===== config.mk =====
export PLATFORM = ihp-sg13g2
export DESIGN_NAME = router_pkt_drain
export DESIGN_NICKNAME = d
export VERILOG_FILES = /design/src/rtl/router_pkt_drain.sv
export SDC_FILE = /design/constraint.sdc
export NUM_CORES = 1
export LEC_CHECK = 0
export ABC_AREA = 1
export BUFFER_PORTS_ARGS = -buffer_cell sg13g2_buf_2
export CORE_MARGIN = 20
export CORE_UTILIZATION = 30
export DETAILED_ROUTE_END_ITERATION = 10
export PLACE_DENSITY_LB_ADDON = 0.05
export SYNTH_ARGS = -nofsm -noshare
export SYNTH_HDL_FRONTEND = slang
export SYNTH_SLANG_ARGS = --single-unit

===== constraint.sdc =====
create_clock -name clock -period 1.4 [get_ports clock]
set_clock_uncertainty 0.2 [all_clocks]
set_input_delay 0 -clock clock [delete_from_list [all_inputs] [get_ports clock]]
set_output_delay 0 -clock clock [all_outputs]
set_load 0.005 [all_outputs]

===== src/rtl/router_pkt_drain.sv =====
// Read-side drain for one router output FIFO: pops header/payload/parity, streams bytes,
// checks parity and aborts on read timeout. Optional counters under ROUTER_DRAIN_STATS_EN.
module router_pkt_drain #(
    parameter int unsigned WIDTH   = 8,
    parameter int unsigned TIMEOUT = 30,
    parameter int unsigned CW      = 5
) (
    input  logic             clock,
    input  logic             reset,
    input  logic             empty,
    input  logic [WIDTH-1:0] fifo_data,
    input  logic             dst_ready,
    output logic             rd_en,
    output logic             byte_vld,
    output logic [WIDTH-1:0] byte_out,
    output logic             sop,
    output logic             eop,
    output logic [1:0]       pkt_addr,
    output logic [5:0]       pkt_len,
    output logic             pkt_done,
    output logic             parity_err,
    output logic             soft_reset_out
`ifdef ROUTER_DRAIN_STATS_EN
    ,
    output logic [15:0]      pkt_cnt,
    output logic [15:0]      err_cnt,
    output logic [15:0]      tmo_cnt_total
`endif
);

    typedef enum logic [1:0] {StIdle, StHdr, StBody, StDone} state_e;

    state_e           state_q, state_d;
    logic             rd_d_q;
    logic [5:0]       len_q, len_d;
    logic [1:0]       addr_q, addr_d;
    logic [WIDTH-1:0] xor_q, xor_d;
    logic [6:0]       req_cnt_q, req_cnt_d;
    logic [6:0]       cap_cnt_q, cap_cnt_d;
    logic [CW-1:0]    tmo_cnt_q, tmo_cnt_d;
    logic [WIDTH-1:0] byte_out_q, byte_out_d;
    logic             byte_vld_q, byte_vld_d;
    logic             sop_q, sop_d;
    logic             eop_q, eop_d;
    logic             parity_err_q, parity_err_d;
    logic             busy;
    logic             tmo_hit;
    logic             last_cap;

    assign busy     = (state_q == StHdr) || (state_q == StBody);
    // Abort only on a cycle with no capture, so no byte is lost mid-emit.
    assign tmo_hit  = busy && !rd_d_q && (tmo_cnt_q == CW'(TIMEOUT - 1));
    assign last_cap = rd_d_q && (cap_cnt_q == {1'b0, len_q});

    always_ff @(posedge clock or posedge reset) begin
        if (reset) begin
            state_q <= StIdle;
        end else begin
            state_q <= state_d;
        end
    end

    always_comb begin
        state_d = state_q;
        unique case (state_q)
            StIdle: if (rd_en) state_d = StHdr;
            StHdr: begin
                if (tmo_hit)     state_d = StIdle;
                else if (rd_d_q) state_d = StBody;
            end
            StBody: begin
                if (tmo_hit)       state_d = StIdle;
                else if (last_cap) state_d = StDone;
            end
            StDone:  state_d = StIdle;
            default: state_d = StIdle;
        endcase
    end

    always_comb begin
        rd_en          = 1'b0;
        pkt_done       = 1'b0;
        soft_reset_out = tmo_hit;
        unique case (state_q)
            StIdle: rd_en = !empty && dst_ready;
            StBody: rd_en = !empty && dst_ready && !tmo_hit &&
                            (req_cnt_q < ({1'b0, len_q} + 7'd1));
            StDone: pkt_done = 1'b1;
            default: ;
        endcase
    end

    always_comb begin
        len_d        = len_q;
        addr_d       = addr_q;
        xor_d        = xor_q;
        req_cnt_d    = req_cnt_q;
        cap_cnt_d    = cap_cnt_q;
        byte_out_d   = byte_out_q;
        byte_vld_d   = 1'b0;
        sop_d        = 1'b0;
        eop_d        = 1'b0;
        parity_err_d = parity_err_q;
        tmo_cnt_d    = '0;
        if (busy && !rd_d_q && !tmo_hit) tmo_cnt_d = tmo_cnt_q + CW'(1);

        if (state_q == StHdr && rd_d_q) begin
            len_d      = fifo_data[7:2];
            addr_d     = fifo_data[1:0];
            xor_d      = fifo_data;
            byte_out_d = fifo_data;
            byte_vld_d = 1'b1;
            sop_d      = 1'b1;
            req_cnt_d  = '0;
            cap_cnt_d  = '0;
        end

        if (state_q == StBody) begin
            if (rd_en) req_cnt_d = req_cnt_q + 7'd1;
            if (rd_d_q) begin
                byte_out_d = fifo_data;
                byte_vld_d = 1'b1;
                cap_cnt_d  = cap_cnt_q + 7'd1;
                if (last_cap) begin
                    eop_d        = 1'b1;
                    parity_err_d = (xor_q != fifo_data);
                end else begin
                    xor_d = xor_q ^ fifo_data;
                end
            end
        end
    end

    always_ff @(posedge clock or posedge reset) begin
        if (reset) begin
            rd_d_q       <= 1'b0;
            len_q        <= '0;
            addr_q       <= '0;
            xor_q        <= '0;
            req_cnt_q    <= '0;
            cap_cnt_q    <= '0;
            tmo_cnt_q    <= '0;
            byte_out_q   <= '0;
            byte_vld_q   <= 1'b0;
            sop_q        <= 1'b0;
            eop_q        <= 1'b0;
            parity_err_q <= 1'b0;
        end else begin
            rd_d_q       <= rd_en;
            len_q        <= len_d;
            addr_q       <= addr_d;
            xor_q        <= xor_d;
            req_cnt_q    <= req_cnt_d;
            cap_cnt_q    <= cap_cnt_d;
            tmo_cnt_q    <= tmo_cnt_d;
            byte_out_q   <= byte_out_d;
            byte_vld_q   <= byte_vld_d;
            sop_q        <= sop_d;
            eop_q        <= eop_d;
            parity_err_q <= parity_err_d;
        end
    end

    assign byte_out   = byte_out_q;
    assign byte_vld   = byte_vld_q;
    assign sop        = sop_q;
    assign eop        = eop_q;
    assign pkt_addr   = addr_q;
    assign pkt_len    = len_q;
    assign parity_err = parity_err_q;

`ifdef ROUTER_DRAIN_STATS_EN
    logic [15:0] pkt_cnt_q, pkt_cnt_d;
    logic [15:0] err_cnt_q, err_cnt_d;
    logic [15:0] tmo_tot_q, tmo_tot_d;

    always_comb begin
        pkt_cnt_d = pkt_cnt_q;
        err_cnt_d = err_cnt_q;
        tmo_tot_d = tmo_tot_q;
        if (pkt_done && pkt_cnt_q != 16'hFFFF) pkt_cnt_d = pkt_cnt_q + 16'd1;
        if (pkt_done && parity_err && err_cnt_q != 16'hFFFF) err_cnt_d = err_cnt_q + 16'd1;
        if (soft_reset_out && tmo_tot_q != 16'hFFFF) tmo_tot_d = tmo_tot_q + 16'd1;
    end

    always_ff @(posedge clock or posedge reset) begin
        if (reset) begin
            pkt_cnt_q <= '0;
            err_cnt_q <= '0;
            tmo_tot_q <= '0;
        end else begin
            pkt_cnt_q <= pkt_cnt_d;
            err_cnt_q <= err_cnt_d;
            tmo_tot_q <= tmo_tot_d;
        end
    end

    assign pkt_cnt       = pkt_cnt_q;
    assign err_cnt       = err_cnt_q;
    assign tmo_cnt_total = tmo_tot_q;
`endif

endmodule


==> results of run 1 <==
## state kept, by name, indices dropped and copies added, names as in the netlist, 2 cells and up
name / count
tmo_cnt_q: 5
req_cnt_q: 7
pkt_addr: 2
byte_out: 8
state_q: 2
pkt_len: 6
xor_q: 8
cap_cnt_q: 7
## cell usage after synthesis (all sizes together), types with 5 or more instances
cell,n,area (um^2)
nand2,80,617
dfrbpq,50,2450
inv,38,212
nor2,35,287
o21ai,17,154
nand3,16,145
xor2,11,160
a21oi,9,87.1
mux2,8,145
nand4,8,87.1
nor2b,6,61.7
nor3,5,52.6
## what timing repair did
| action | CTS | global route |
|---|---|---|
| hold endpoints to repair | 39 | 0 |
| setup endpoints to repair | 20 | 28 |
| hold buffers | 12 | 0 |
| setup buffers | 8 | 4 |
| pin swaps | 6 | 8 |
| resized for setup | 4 | 10 |
## power groups by stage
| stage | Combinational (mW) | Clock [mW] | Sequential (mW) |
|---|---|---|---|
| after global placement | 1.56 | 0 | 2.82 |
| after floorplan | 0.844 | 0 | 2.83 |
| final | 1.66 | 0.575 | 2.80 |
| after detailed placement | 1.55 | 0 | 2.83 |
| after global routing | 1.88 | 0.669 | 2.84 |
| after CTS | 1.62 | 0.604 | 2.80 |
## worst max-delay path by stage
stage	from	end	slack, ps	depth (start not counted)
after detailed placement	pkt_len[0]	req_cnt_q[1]	-120	15
after floorplan	pkt_len[1]	req_cnt_q[0]	-50	15
final	pkt_len[0]	rd_en	-180	14
after CTS	pkt_len[0]	rd_en	-210	15
after global routing	tmo_cnt_q[2]	rd_en	-330	12
after global placement	pkt_len[2]	req_cnt_q[1]	-120	15
## per-stage QoR
step                power, mW  TNS [ps]
global placement         4.38      -958
floorplan                3.68      -349
finish                   5.03     -2910
CTS                      5.03     -1690
detailed placement       4.38      -792
global route             5.39     -5390
## layer usage
layer,vias to the layer above,part of all wire,track usage
Metal2,984,0.54,0.119
Metal1,1287,-,-
Metal4,0,0.0044,0
Metal3,10,0.45,0.0805
Metal5,-,0,0
## cell type report
cell class                 instances  area (um^2)
clock inverter                     6         32.7
timing repair buffer             125         1220
clock buffer                       9          131
fill                             984         8980
sequential                        50         2450
inverter                          38          216
multi-input combinational        212         2010
## critical path, stage by stage (launching register included)
cell and delay [ps]:
dfrbpq_2 210, nand2_2 80, nor2_2 80, nand3_1 100
buf_2 100, nand3_1 40, nor2b_2 110, nand2_2 50
nand2_2 30, nand2_2 40, nand2_2 30, nand2_2 40
buf_1 70, and2_1 80, buf_2 80
## cell families (layout without fill, tap and decap cells)
group,after synthesis,after routing,synth area share
compound gates,30,30,0.0613
xor+xnor,14,14,0.0435
buf+inv,42,178,0.0516
flops,50,50,0.524
mux,8,8,0.0311
simple gates,160,160,0.288
==> impl_metrics.env, run 1 <==
export IMPL_viasPerCell=5.18
export IMPL_grt_usage=0.0488
export IMPL_antenna_found_initial=0
export IMPL_portBuffers=34
export IMPL_coreArea_mm2=0.0150
export IMPL_ys_flop_type="dfrbpq_1"
export IMPL_cp_required_ps=1200
export IMPL_worstSetupStartpointType="register"
export IMPL_max_clock_path_buffers=2
export IMPL_finalCritPeriodShare=1.13
export IMPL_path_clk_slew_ps=50
export IMPL_maxCapViolCount=0
export IMPL_syn_area_mm2=0.00467
export IMPL_start_util=0.311
export IMPL_io_pins=35
export IMPL_wl_metal4_um=40
export IMPL_outcome="finished, violations left"
export IMPL_r2r_slack_ps=-170
export IMPL_timing_slew_headroom=0.904
export IMPL_die_area_mm2=0.0272
export IMPL_yosysSeqAreaShare=0.524
export IMPL_wl_um=9070
export IMPL_post_dp_cell_area_mm2=0.00552
export IMPL_power_density_mw_per_mm2=830
export IMPL_layout_commonest_cell="nand2_1"
export IMPL_fin_ws_ps=-176
export IMPL_drv_fanout=0
export IMPL_clockPowerShare=0.114
export IMPL_n_tap_cell=0
export IMPL_combPwrFrac=0.330
export IMPL_intPower_mw=3.70
export IMPL_avgSynthCellArea_um2=15.4
export IMPL_grt_remaining_overflow=0
export IMPL_cts_sink_count=50
export IMPL_vias=2281
export IMPL_peakVddDrop_mv=16.6
export IMPL_setup_viol=21
export IMPL_htreeDepth=3
export IMPL_grt_max_degree=9
export IMPL_timing_hold_ws_ps=106
export IMPL_drc=0
export IMPL_rows=32
export IMPL_root_buffer="buf_4"
export IMPL_drt_metal2_wl_um=4940
export IMPL_die_y_um=165
export IMPL_cp_max_fo=4
export IMPL_cp_arrival_ps=1380
export IMPL_min_from="cap_cnt_q[6]"
export IMPL_cts_tree="built"
export IMPL_ant_nets=0
export IMPL_hold_viol_final=0
export IMPL_pre_cts_slack_ps=-118
export IMPL_syn_inst=304
export IMPL_min_to="cap_cnt_q[6]"
export IMPL_r2r_end="state_q[1]"
export IMPL_swShare=0.265
export IMPL_synth_nets=316
export IMPL_ff2ff_path_depth=12
export IMPL_wl_metal3_um=4100
export IMPL_hold_path_class="register to register"
export IMPL_grt_pass1_vias=2427
export IMPL_first_iter_violations=69
export IMPL_rsz0062_at_grt="true"
export IMPL_slew_viol_final=0
export IMPL_fin_area_mm2=0.00606
export IMPL_grt_pass1_wl_um=14800
export IMPL_reg2reg_from="pkt_len[0]"
export IMPL_worstSkewPairLatency_ps=230
export IMPL_worst_slew_pin_slew_ps=241
export IMPL_stdcell_count=440
export IMPL_num_antenna_cells=0
export IMPL_ys_types=26
export IMPL_critical_path_class="register to primary output"
export IMPL_final_cell_mix="nand2_1 (67), buf_1 (57), dfrbpq_1 (47)"
export IMPL_drive_above_1_share=0.232
export IMPL_firstDrtPassIters=4
export IMPL_place_inst=401
export IMPL_area_growth_pct=29.6
export IMPL_synth_warnings=1
export IMPL_die_x_um=165
export IMPL_endpoint_kind="primary output"
export IMPL_fmaxAchievable_mhz=634
export IMPL_cts_made_buffers=9
export IMPL_post_drt_wl_per_cell_um=20.6
export IMPL_hpwl_um=7080
export IMPL_gp_congestion=0.488
export IMPL_p_leak_nw=584
export IMPL_violations="negative setup slack"
export IMPL_switching_power_mw=1.33
export IMPL_synth_seq_cells=50
export IMPL_period_minus_slack_ps=1580
export IMPL_min_path_cells=1
export IMPL_nets=448
export IMPL_pwr_share_seq=0.556
export IMPL_final_core_util=0.403
Note: power is estimated with default switching activity, not from simulation.
==> inputs of run 2 (changes only) <==
RECOVER_POWER = 25   (was default)
SLEW_MARGIN = 20   (was default)
==> run 2 against run 1 <==
Compared with the run above:
- register-to-register slack is essentially flat
- maximum frequency is essentially flat
- count of clock-buffer cells in the layout is the same
- total power shrank 0.65%
- non-clock buffer count is the same
- sequential share of layout area grew 0.18 points
- the flow still finishes with violations (negative setup slack)
- critical path depth is the same
- final cell count is the same
- combinational power is essentially flat
- via count grew 0.79%
- die area is the same
- critical path type unchanged
==> impl_metrics.env, run 2 (synthesis results as in run 1) <==
export IMPL_intPower_mw=3.66
export IMPL_die_y_um=165
export IMPL_outcome="finished, violations left"
export IMPL_nets=448
export IMPL_crit_slowest_cell="dfrbpq_2"
export IMPL_pwr_share_seq=0.559
export IMPL_grt_remaining_overflow=0
export IMPL_ff2ff_path_depth=12
export IMPL_r2r_slack_ps=-170
export IMPL_drv_fanout=0
export IMPL_cp_required_ps=1200
export IMPL_critical_path_class="register to primary output"
export IMPL_min_path_cells=1
export IMPL_drt_metal2_wl_um=4910
export IMPL_cts_made_buffers=9
export IMPL_timing_slew_headroom=0.904
export IMPL_fin_area_mm2=0.00603
export IMPL_htreeDepth=3
export IMPL_violations="negative setup slack"
export IMPL_p_total_mw=5.00
export IMPL_firstDrtPassIters=4
export IMPL_cp_max_fo=4
export IMPL_gp_congestion=0.488
export IMPL_crit_chain="nand2_2 > nor2_2 > nand3_1 > buf_2 > nand3_1 > nor2b_2 > nand2_2 > nand2_2 > nand2_2 > nand2_2 > nand2_2 > buf_1 > and2_1 > buf_2"
export IMPL_rows=32
export IMPL_fmaxAchievable_mhz=635
export IMPL_fill_cells=988
export IMPL_final_cell_mix="buf_1 (72), nand2_1 (67), dfrbpq_1 (47)"
export IMPL_area_growth_pct=29.0
export IMPL_endpoint_kind="primary output"
export IMPL_worstSkewPairLatency_ps=230
export IMPL_layout_commonest_cell="buf_1"
export IMPL_rsz0062_at_grt="true"
export IMPL_reg2reg_from="pkt_len[0]"
export IMPL_clockPowerShare=0.115
export IMPL_post_dp_cell_area_mm2=0.00552
export IMPL_swShare=0.267
export IMPL_critPathMaxStageDelay_ps=210
export IMPL_viasPerCell=5.23
export IMPL_cp_top_family="simple AND/OR/NAND/NOR gates"
export IMPL_peakVddDrop_mv=16.6
export IMPL_cts_tree="built"
export IMPL_grt_usage=0.0488
export IMPL_io_pins=35
export IMPL_critPathBufInv=3
export IMPL_maxCapViolCount=0
export IMPL_worstSetupStartpointType="register"
export IMPL_grt_pass1_vias=2427
export IMPL_fin_ws_ps=-176
export IMPL_min_from="cap_cnt_q[6]"
export IMPL_hold_path_class="register to register"
export IMPL_die_area_mm2=0.0272
export IMPL_n_tap_cell=0
export IMPL_grt_pass1_wl_um=14800
export IMPL_ant_nets=0
export IMPL_portBuffers=34
export IMPL_crit_top_cell="nand2_2"
export IMPL_setup_viol=21
export IMPL_wl_um=9070
export IMPL_period_minus_slack_ps=1580
export IMPL_die_x_um=165
export IMPL_antenna_found_initial=0
export IMPL_start_util=0.311
export IMPL_max_clock_path_buffers=2
export IMPL_r2r_end="state_q[1]"
export IMPL_worst_slew_pin_slew_ps=240
export IMPL_hold_viol_final=0
export IMPL_hpwl_um=7080
export IMPL_vias=2299
export IMPL_power_density_mw_per_mm2=829
export IMPL_min_to="cap_cnt_q[6]"
export IMPL_cp_arrival_ps=1380
export IMPL_cts_sink_count=50
export IMPL_wl_metal4_um=51
export IMPL_root_buffer="buf_4"
export IMPL_p_leak_nw=585
export IMPL_first_iter_violations=77
export IMPL_grt_max_degree=9
export IMPL_num_antenna_cells=0
export IMPL_switching_power_mw=1.33
export IMPL_combPwrFrac=0.325
export IMPL_coreArea_mm2=0.0150
export IMPL_finalCritPeriodShare=1.13
export IMPL_post_drt_wl_per_cell_um=20.6
export IMPL_drc=0
export IMPL_path_clk_slew_ps=50
export IMPL_wl_metal3_um=4110
export IMPL_slew_viol_final=0
export IMPL_drive_above_1_share=0.198
## run 2: cell count changes in the layout (fill, tap and decap cells not counted)
cell,change
buf_1,+15
buf_2,-15
## run 2: through the flow
stage	hold WS [ps]	instances	setup slack [ps]	TNS, ps	utilization
after global routing	122	440	-328	-5390	0.401
after detailed placement	12.4	401	-118	-792	0.367
after CTS	103	436	-209	-1690	0.396
final	102	440	-176	-2900	0.401
after floorplan	-88.1	304	-54.1	-349	-
after global placement	13.7	401	-117	-958	0.367
## run 2: how the worst max path moves through the flow
stage | slack (ps) | endpoint | from | depth (start not counted)
final | -180 | rd_en | pkt_len[0] | 14
after global routing | -330 | rd_en | tmo_cnt_q[2] | 12
after CTS | -210 | rd_en | pkt_len[0] | 15
after detailed placement | -120 | req_cnt_q[1] | pkt_len[0] | 15
after global placement | -120 | req_cnt_q[1] | pkt_len[2] | 15
after floorplan | -50 | req_cnt_q[0] | pkt_len[1] | 15
## run 2: timing repair
action	4_1_cts	5_1_grt
setup endpoints to repair	20	28
hold buffers	12	0
setup buffers	8	4
gates resized for setup	4	10
pin swaps	6	8
hold endpoints to repair	39	0
## run 2: cell type report
class	instances	area [um^2]	share of cell area
Inverter	38	216	0.0358
Sequential cell	50	2450	0.407
Timing Repair Buffer	125	1190	0.197
Multi-Input combinational cell	212	2010	0.333
Clock inverter	6	32.7	0.00542
Clock buffer	9	131	0.0217
## run 2: per-layer routing
metal   part of all wire  global-route usage  vias up
Metal5                 0                   0        -
Metal4            0.0056                   0        0
Metal3              0.45              0.0805       14
Metal2              0.54               0.119      998
Metal1                 -                   -     1287
## run 2: power by group through the flow
stage	registers [mW]	logic (mW)	clock network (mW)
after CTS	2.80	1.62	0.604
after detailed placement	2.83	1.55	0
final	2.80	1.63	0.576
after global routing	2.84	1.85	0.669
after floorplan	2.83	0.844	0
after global placement	2.82	1.56	0
==> inputs of run 3 (changes only) <==
CTS_CLUSTER_DIAMETER = 80   (was default)
clock period = 1.8 ns   (was 1.4 ns; I/O delays follow)
==> run 3 against run 2 <==
Compared with the run above:
- the run now ends clean
- die area did not move
- total power fell by 27%
- global-route usage fell by 0.21 points
- first-iteration DRC count fell by 31%
- via count fell by 8.7%
- critical path type unchanged
- largest cell class unchanged
==> impl_metrics.env, run 3 (synthesis results as in run 1) <==
export IMPL_outcome="finished, final reports clean"
export IMPL_min_from="tmo_cnt_q[0]"
export IMPL_cp_required_ps=1600
export IMPL_switching_power_mw=0.981
export IMPL_antenna_found_initial=0
export IMPL_pwr_share_seq=0.600
export IMPL_viasPerCell=5.38
export IMPL_intPower_mw=2.69
export IMPL_fill_cells=1015
export IMPL_timing_slew_headroom=0.899
export IMPL_hpwl_um=6870
export IMPL_cts_tree="built"
export IMPL_clockPowerShare=0.123
export IMPL_cp_arrival_ps=1440
export IMPL_swShare=0.268
export IMPL_worst_slew_pin_slew_ps=254
export IMPL_crit_chain="nand2_1 > nor4_1 > inv_1 > nor2_2 > nor2_2 > inv_1 > a21oi_2 > nand2_2 > nand2_2 > buf_2 > and2_1 > buf_2"
export IMPL_first_iter_violations=53
export IMPL_grt_pass1_wl_um=14000
export IMPL_root_buffer="buf_4"
export IMPL_n_tap_cell=0
export IMPL_fmaxAchievable_mhz=608
export IMPL_slew_viol_final=0
export IMPL_crit_slowest_cell="nor4_1"
export IMPL_vias=2098
export IMPL_wl_metal3_um=3970
export IMPL_reg2reg_from="state_q[1]"
export IMPL_critPathLaunch="tmo_cnt_q[2]"
export IMPL_htreeDepth=3
export IMPL_drv_fanout=0
export IMPL_num_antenna_cells=0
export IMPL_finalCritPeriodShare=0.913
export IMPL_critical_path_class="register to primary output"
export IMPL_setup_viol=0
export IMPL_wl_metal4_um=44
export IMPL_maxCapViolCount=0
export IMPL_max_clock_path_buffers=2
export IMPL_gp_congestion=0.489
export IMPL_cp_max_fo=8
export IMPL_ant_nets=0
export IMPL_rsz0062_at_grt="false"
export IMPL_r2r_end="cap_cnt_q[6]"
export IMPL_firstDrtPassIters=4
export IMPL_combPwrFrac=0.277
export IMPL_worstSkewPairLatency_ps=230
export IMPL_drc=0
export IMPL_setup_tns_ps=0
export IMPL_final_cell_mix="nand2_1 (70), dfrbpq_1 (47), inv_1 (41), buf_1 (41), nor2_1 (25)"
export IMPL_start_util=0.311
export IMPL_rows=32
export IMPL_path_clk_slew_ps=50
export IMPL_grt_usage=0.0467
export IMPL_portBuffers=34
export IMPL_crit_end="rd_en"
export IMPL_grt_pass1_vias=2261
export IMPL_die_x_um=165
export IMPL_post_drt_wl_per_cell_um=22.6
export IMPL_coreArea_mm2=0.0150
export IMPL_hold_viol_final=0
export IMPL_ff2ff_path_depth=13
export IMPL_p_total_mw=3.67
export IMPL_endpoint_kind="primary output"
export IMPL_drive_above_1_share=0.156
export IMPL_layout_commonest_cell="nand2_1"
export IMPL_cts_made_buffers=9
export IMPL_nets=398
export IMPL_die_y_um=165
export IMPL_die_area_mm2=0.0272
export IMPL_r2r_slack_ps=260
export IMPL_routed_top_layer="Metal4"
export IMPL_io_pins=35
export IMPL_peakVddDrop_mv=6.01
export IMPL_cts_sink_count=50
export IMPL_worstSetupStartpointType="register"
export IMPL_power_density_mw_per_mm2=666
export IMPL_grt_max_degree=9
export IMPL_drt_metal2_wl_um=4820
export IMPL_grt_remaining_overflow=0
export IMPL_period_minus_slack_ps=1640
export IMPL_p_leak_nw=609
export IMPL_wl_um=8830
export IMPL_area_growth_pct=17.9
export IMPL_critPathMaxStageDelay_ps=210
export IMPL_hold_path_class="register to register"
[run 3: per-layer routing]
metal | global-route usage | vias up
Metal5 | 0 | -
Metal4 | 0 | 0
Metal3 | 0.0775 | 11
Metal2 | 0.113 | 907
Metal1 | - | 1180
[run 3: stage by stage]
stage	instances	util	hold slack (ps)	setup slack [ps]	area [um^2]
6_report	390	0.366	91.1	156	5510
4_1_cts	384	0.365	93.6	14.2	5490
3_3_place_gp	355	0.340	19.2	219	5110
2_1_floorplan	304	-	-88.1	312	4670
3_5_place_dp	355	0.340	17.6	179	5110
5_1_grt	390	0.366	111	18.8	5510
[run 3: worst min path at each step]
stage                         to  cells past startpoint
global route        tmo_cnt_q[0]                      1
CTS                 tmo_cnt_q[0]                      1
detailed placement   pkt_addr[0]                      3
global placement     pkt_addr[1]                      3
finish              tmo_cnt_q[0]                      1
floorplan            pkt_addr[0]                      2
[run 3: area by class of cell]
type                            count  area [um^2]  area share
Clock buffer                        9          131      0.0237
Clock inverter                      6         32.7     0.00593
Inverter                           38          212      0.0385
Multi-Input combinational cell    212         1990       0.361
Timing Repair Buffer               75          693       0.126
Sequential cell                    50         2450       0.446
[run 3: critical path, delay by kind of cell, from the launching register on]
kind                   cells  cell delay [ps]
AND/OR/NAND/NOR            7              630
buffers and inverters      4              350
flip-flops                 1              200
AO/OA/AOI/OAI              1               30
[run 3: repair_timing]
item	in CTS	in global routing
setup buffers	2	6
hold buffers	12	0
resized for setup	0	5
setup endpoints to repair	1	1
hold endpoints to repair	39	0
[run 3: power by group through the flow]
stage / combinational, mW / sequential [mW] / clock [mW]
after floorplan: 0.656 / 2.20 / 0
final: 1.02 / 2.20 / 0.452
after detailed placement: 1.01 / 2.23 / 0
after CTS: 1.02 / 2.21 / 0.479
after global placement: 1.02 / 2.23 / 0
after global routing: 1.17 / 2.24 / 0.518
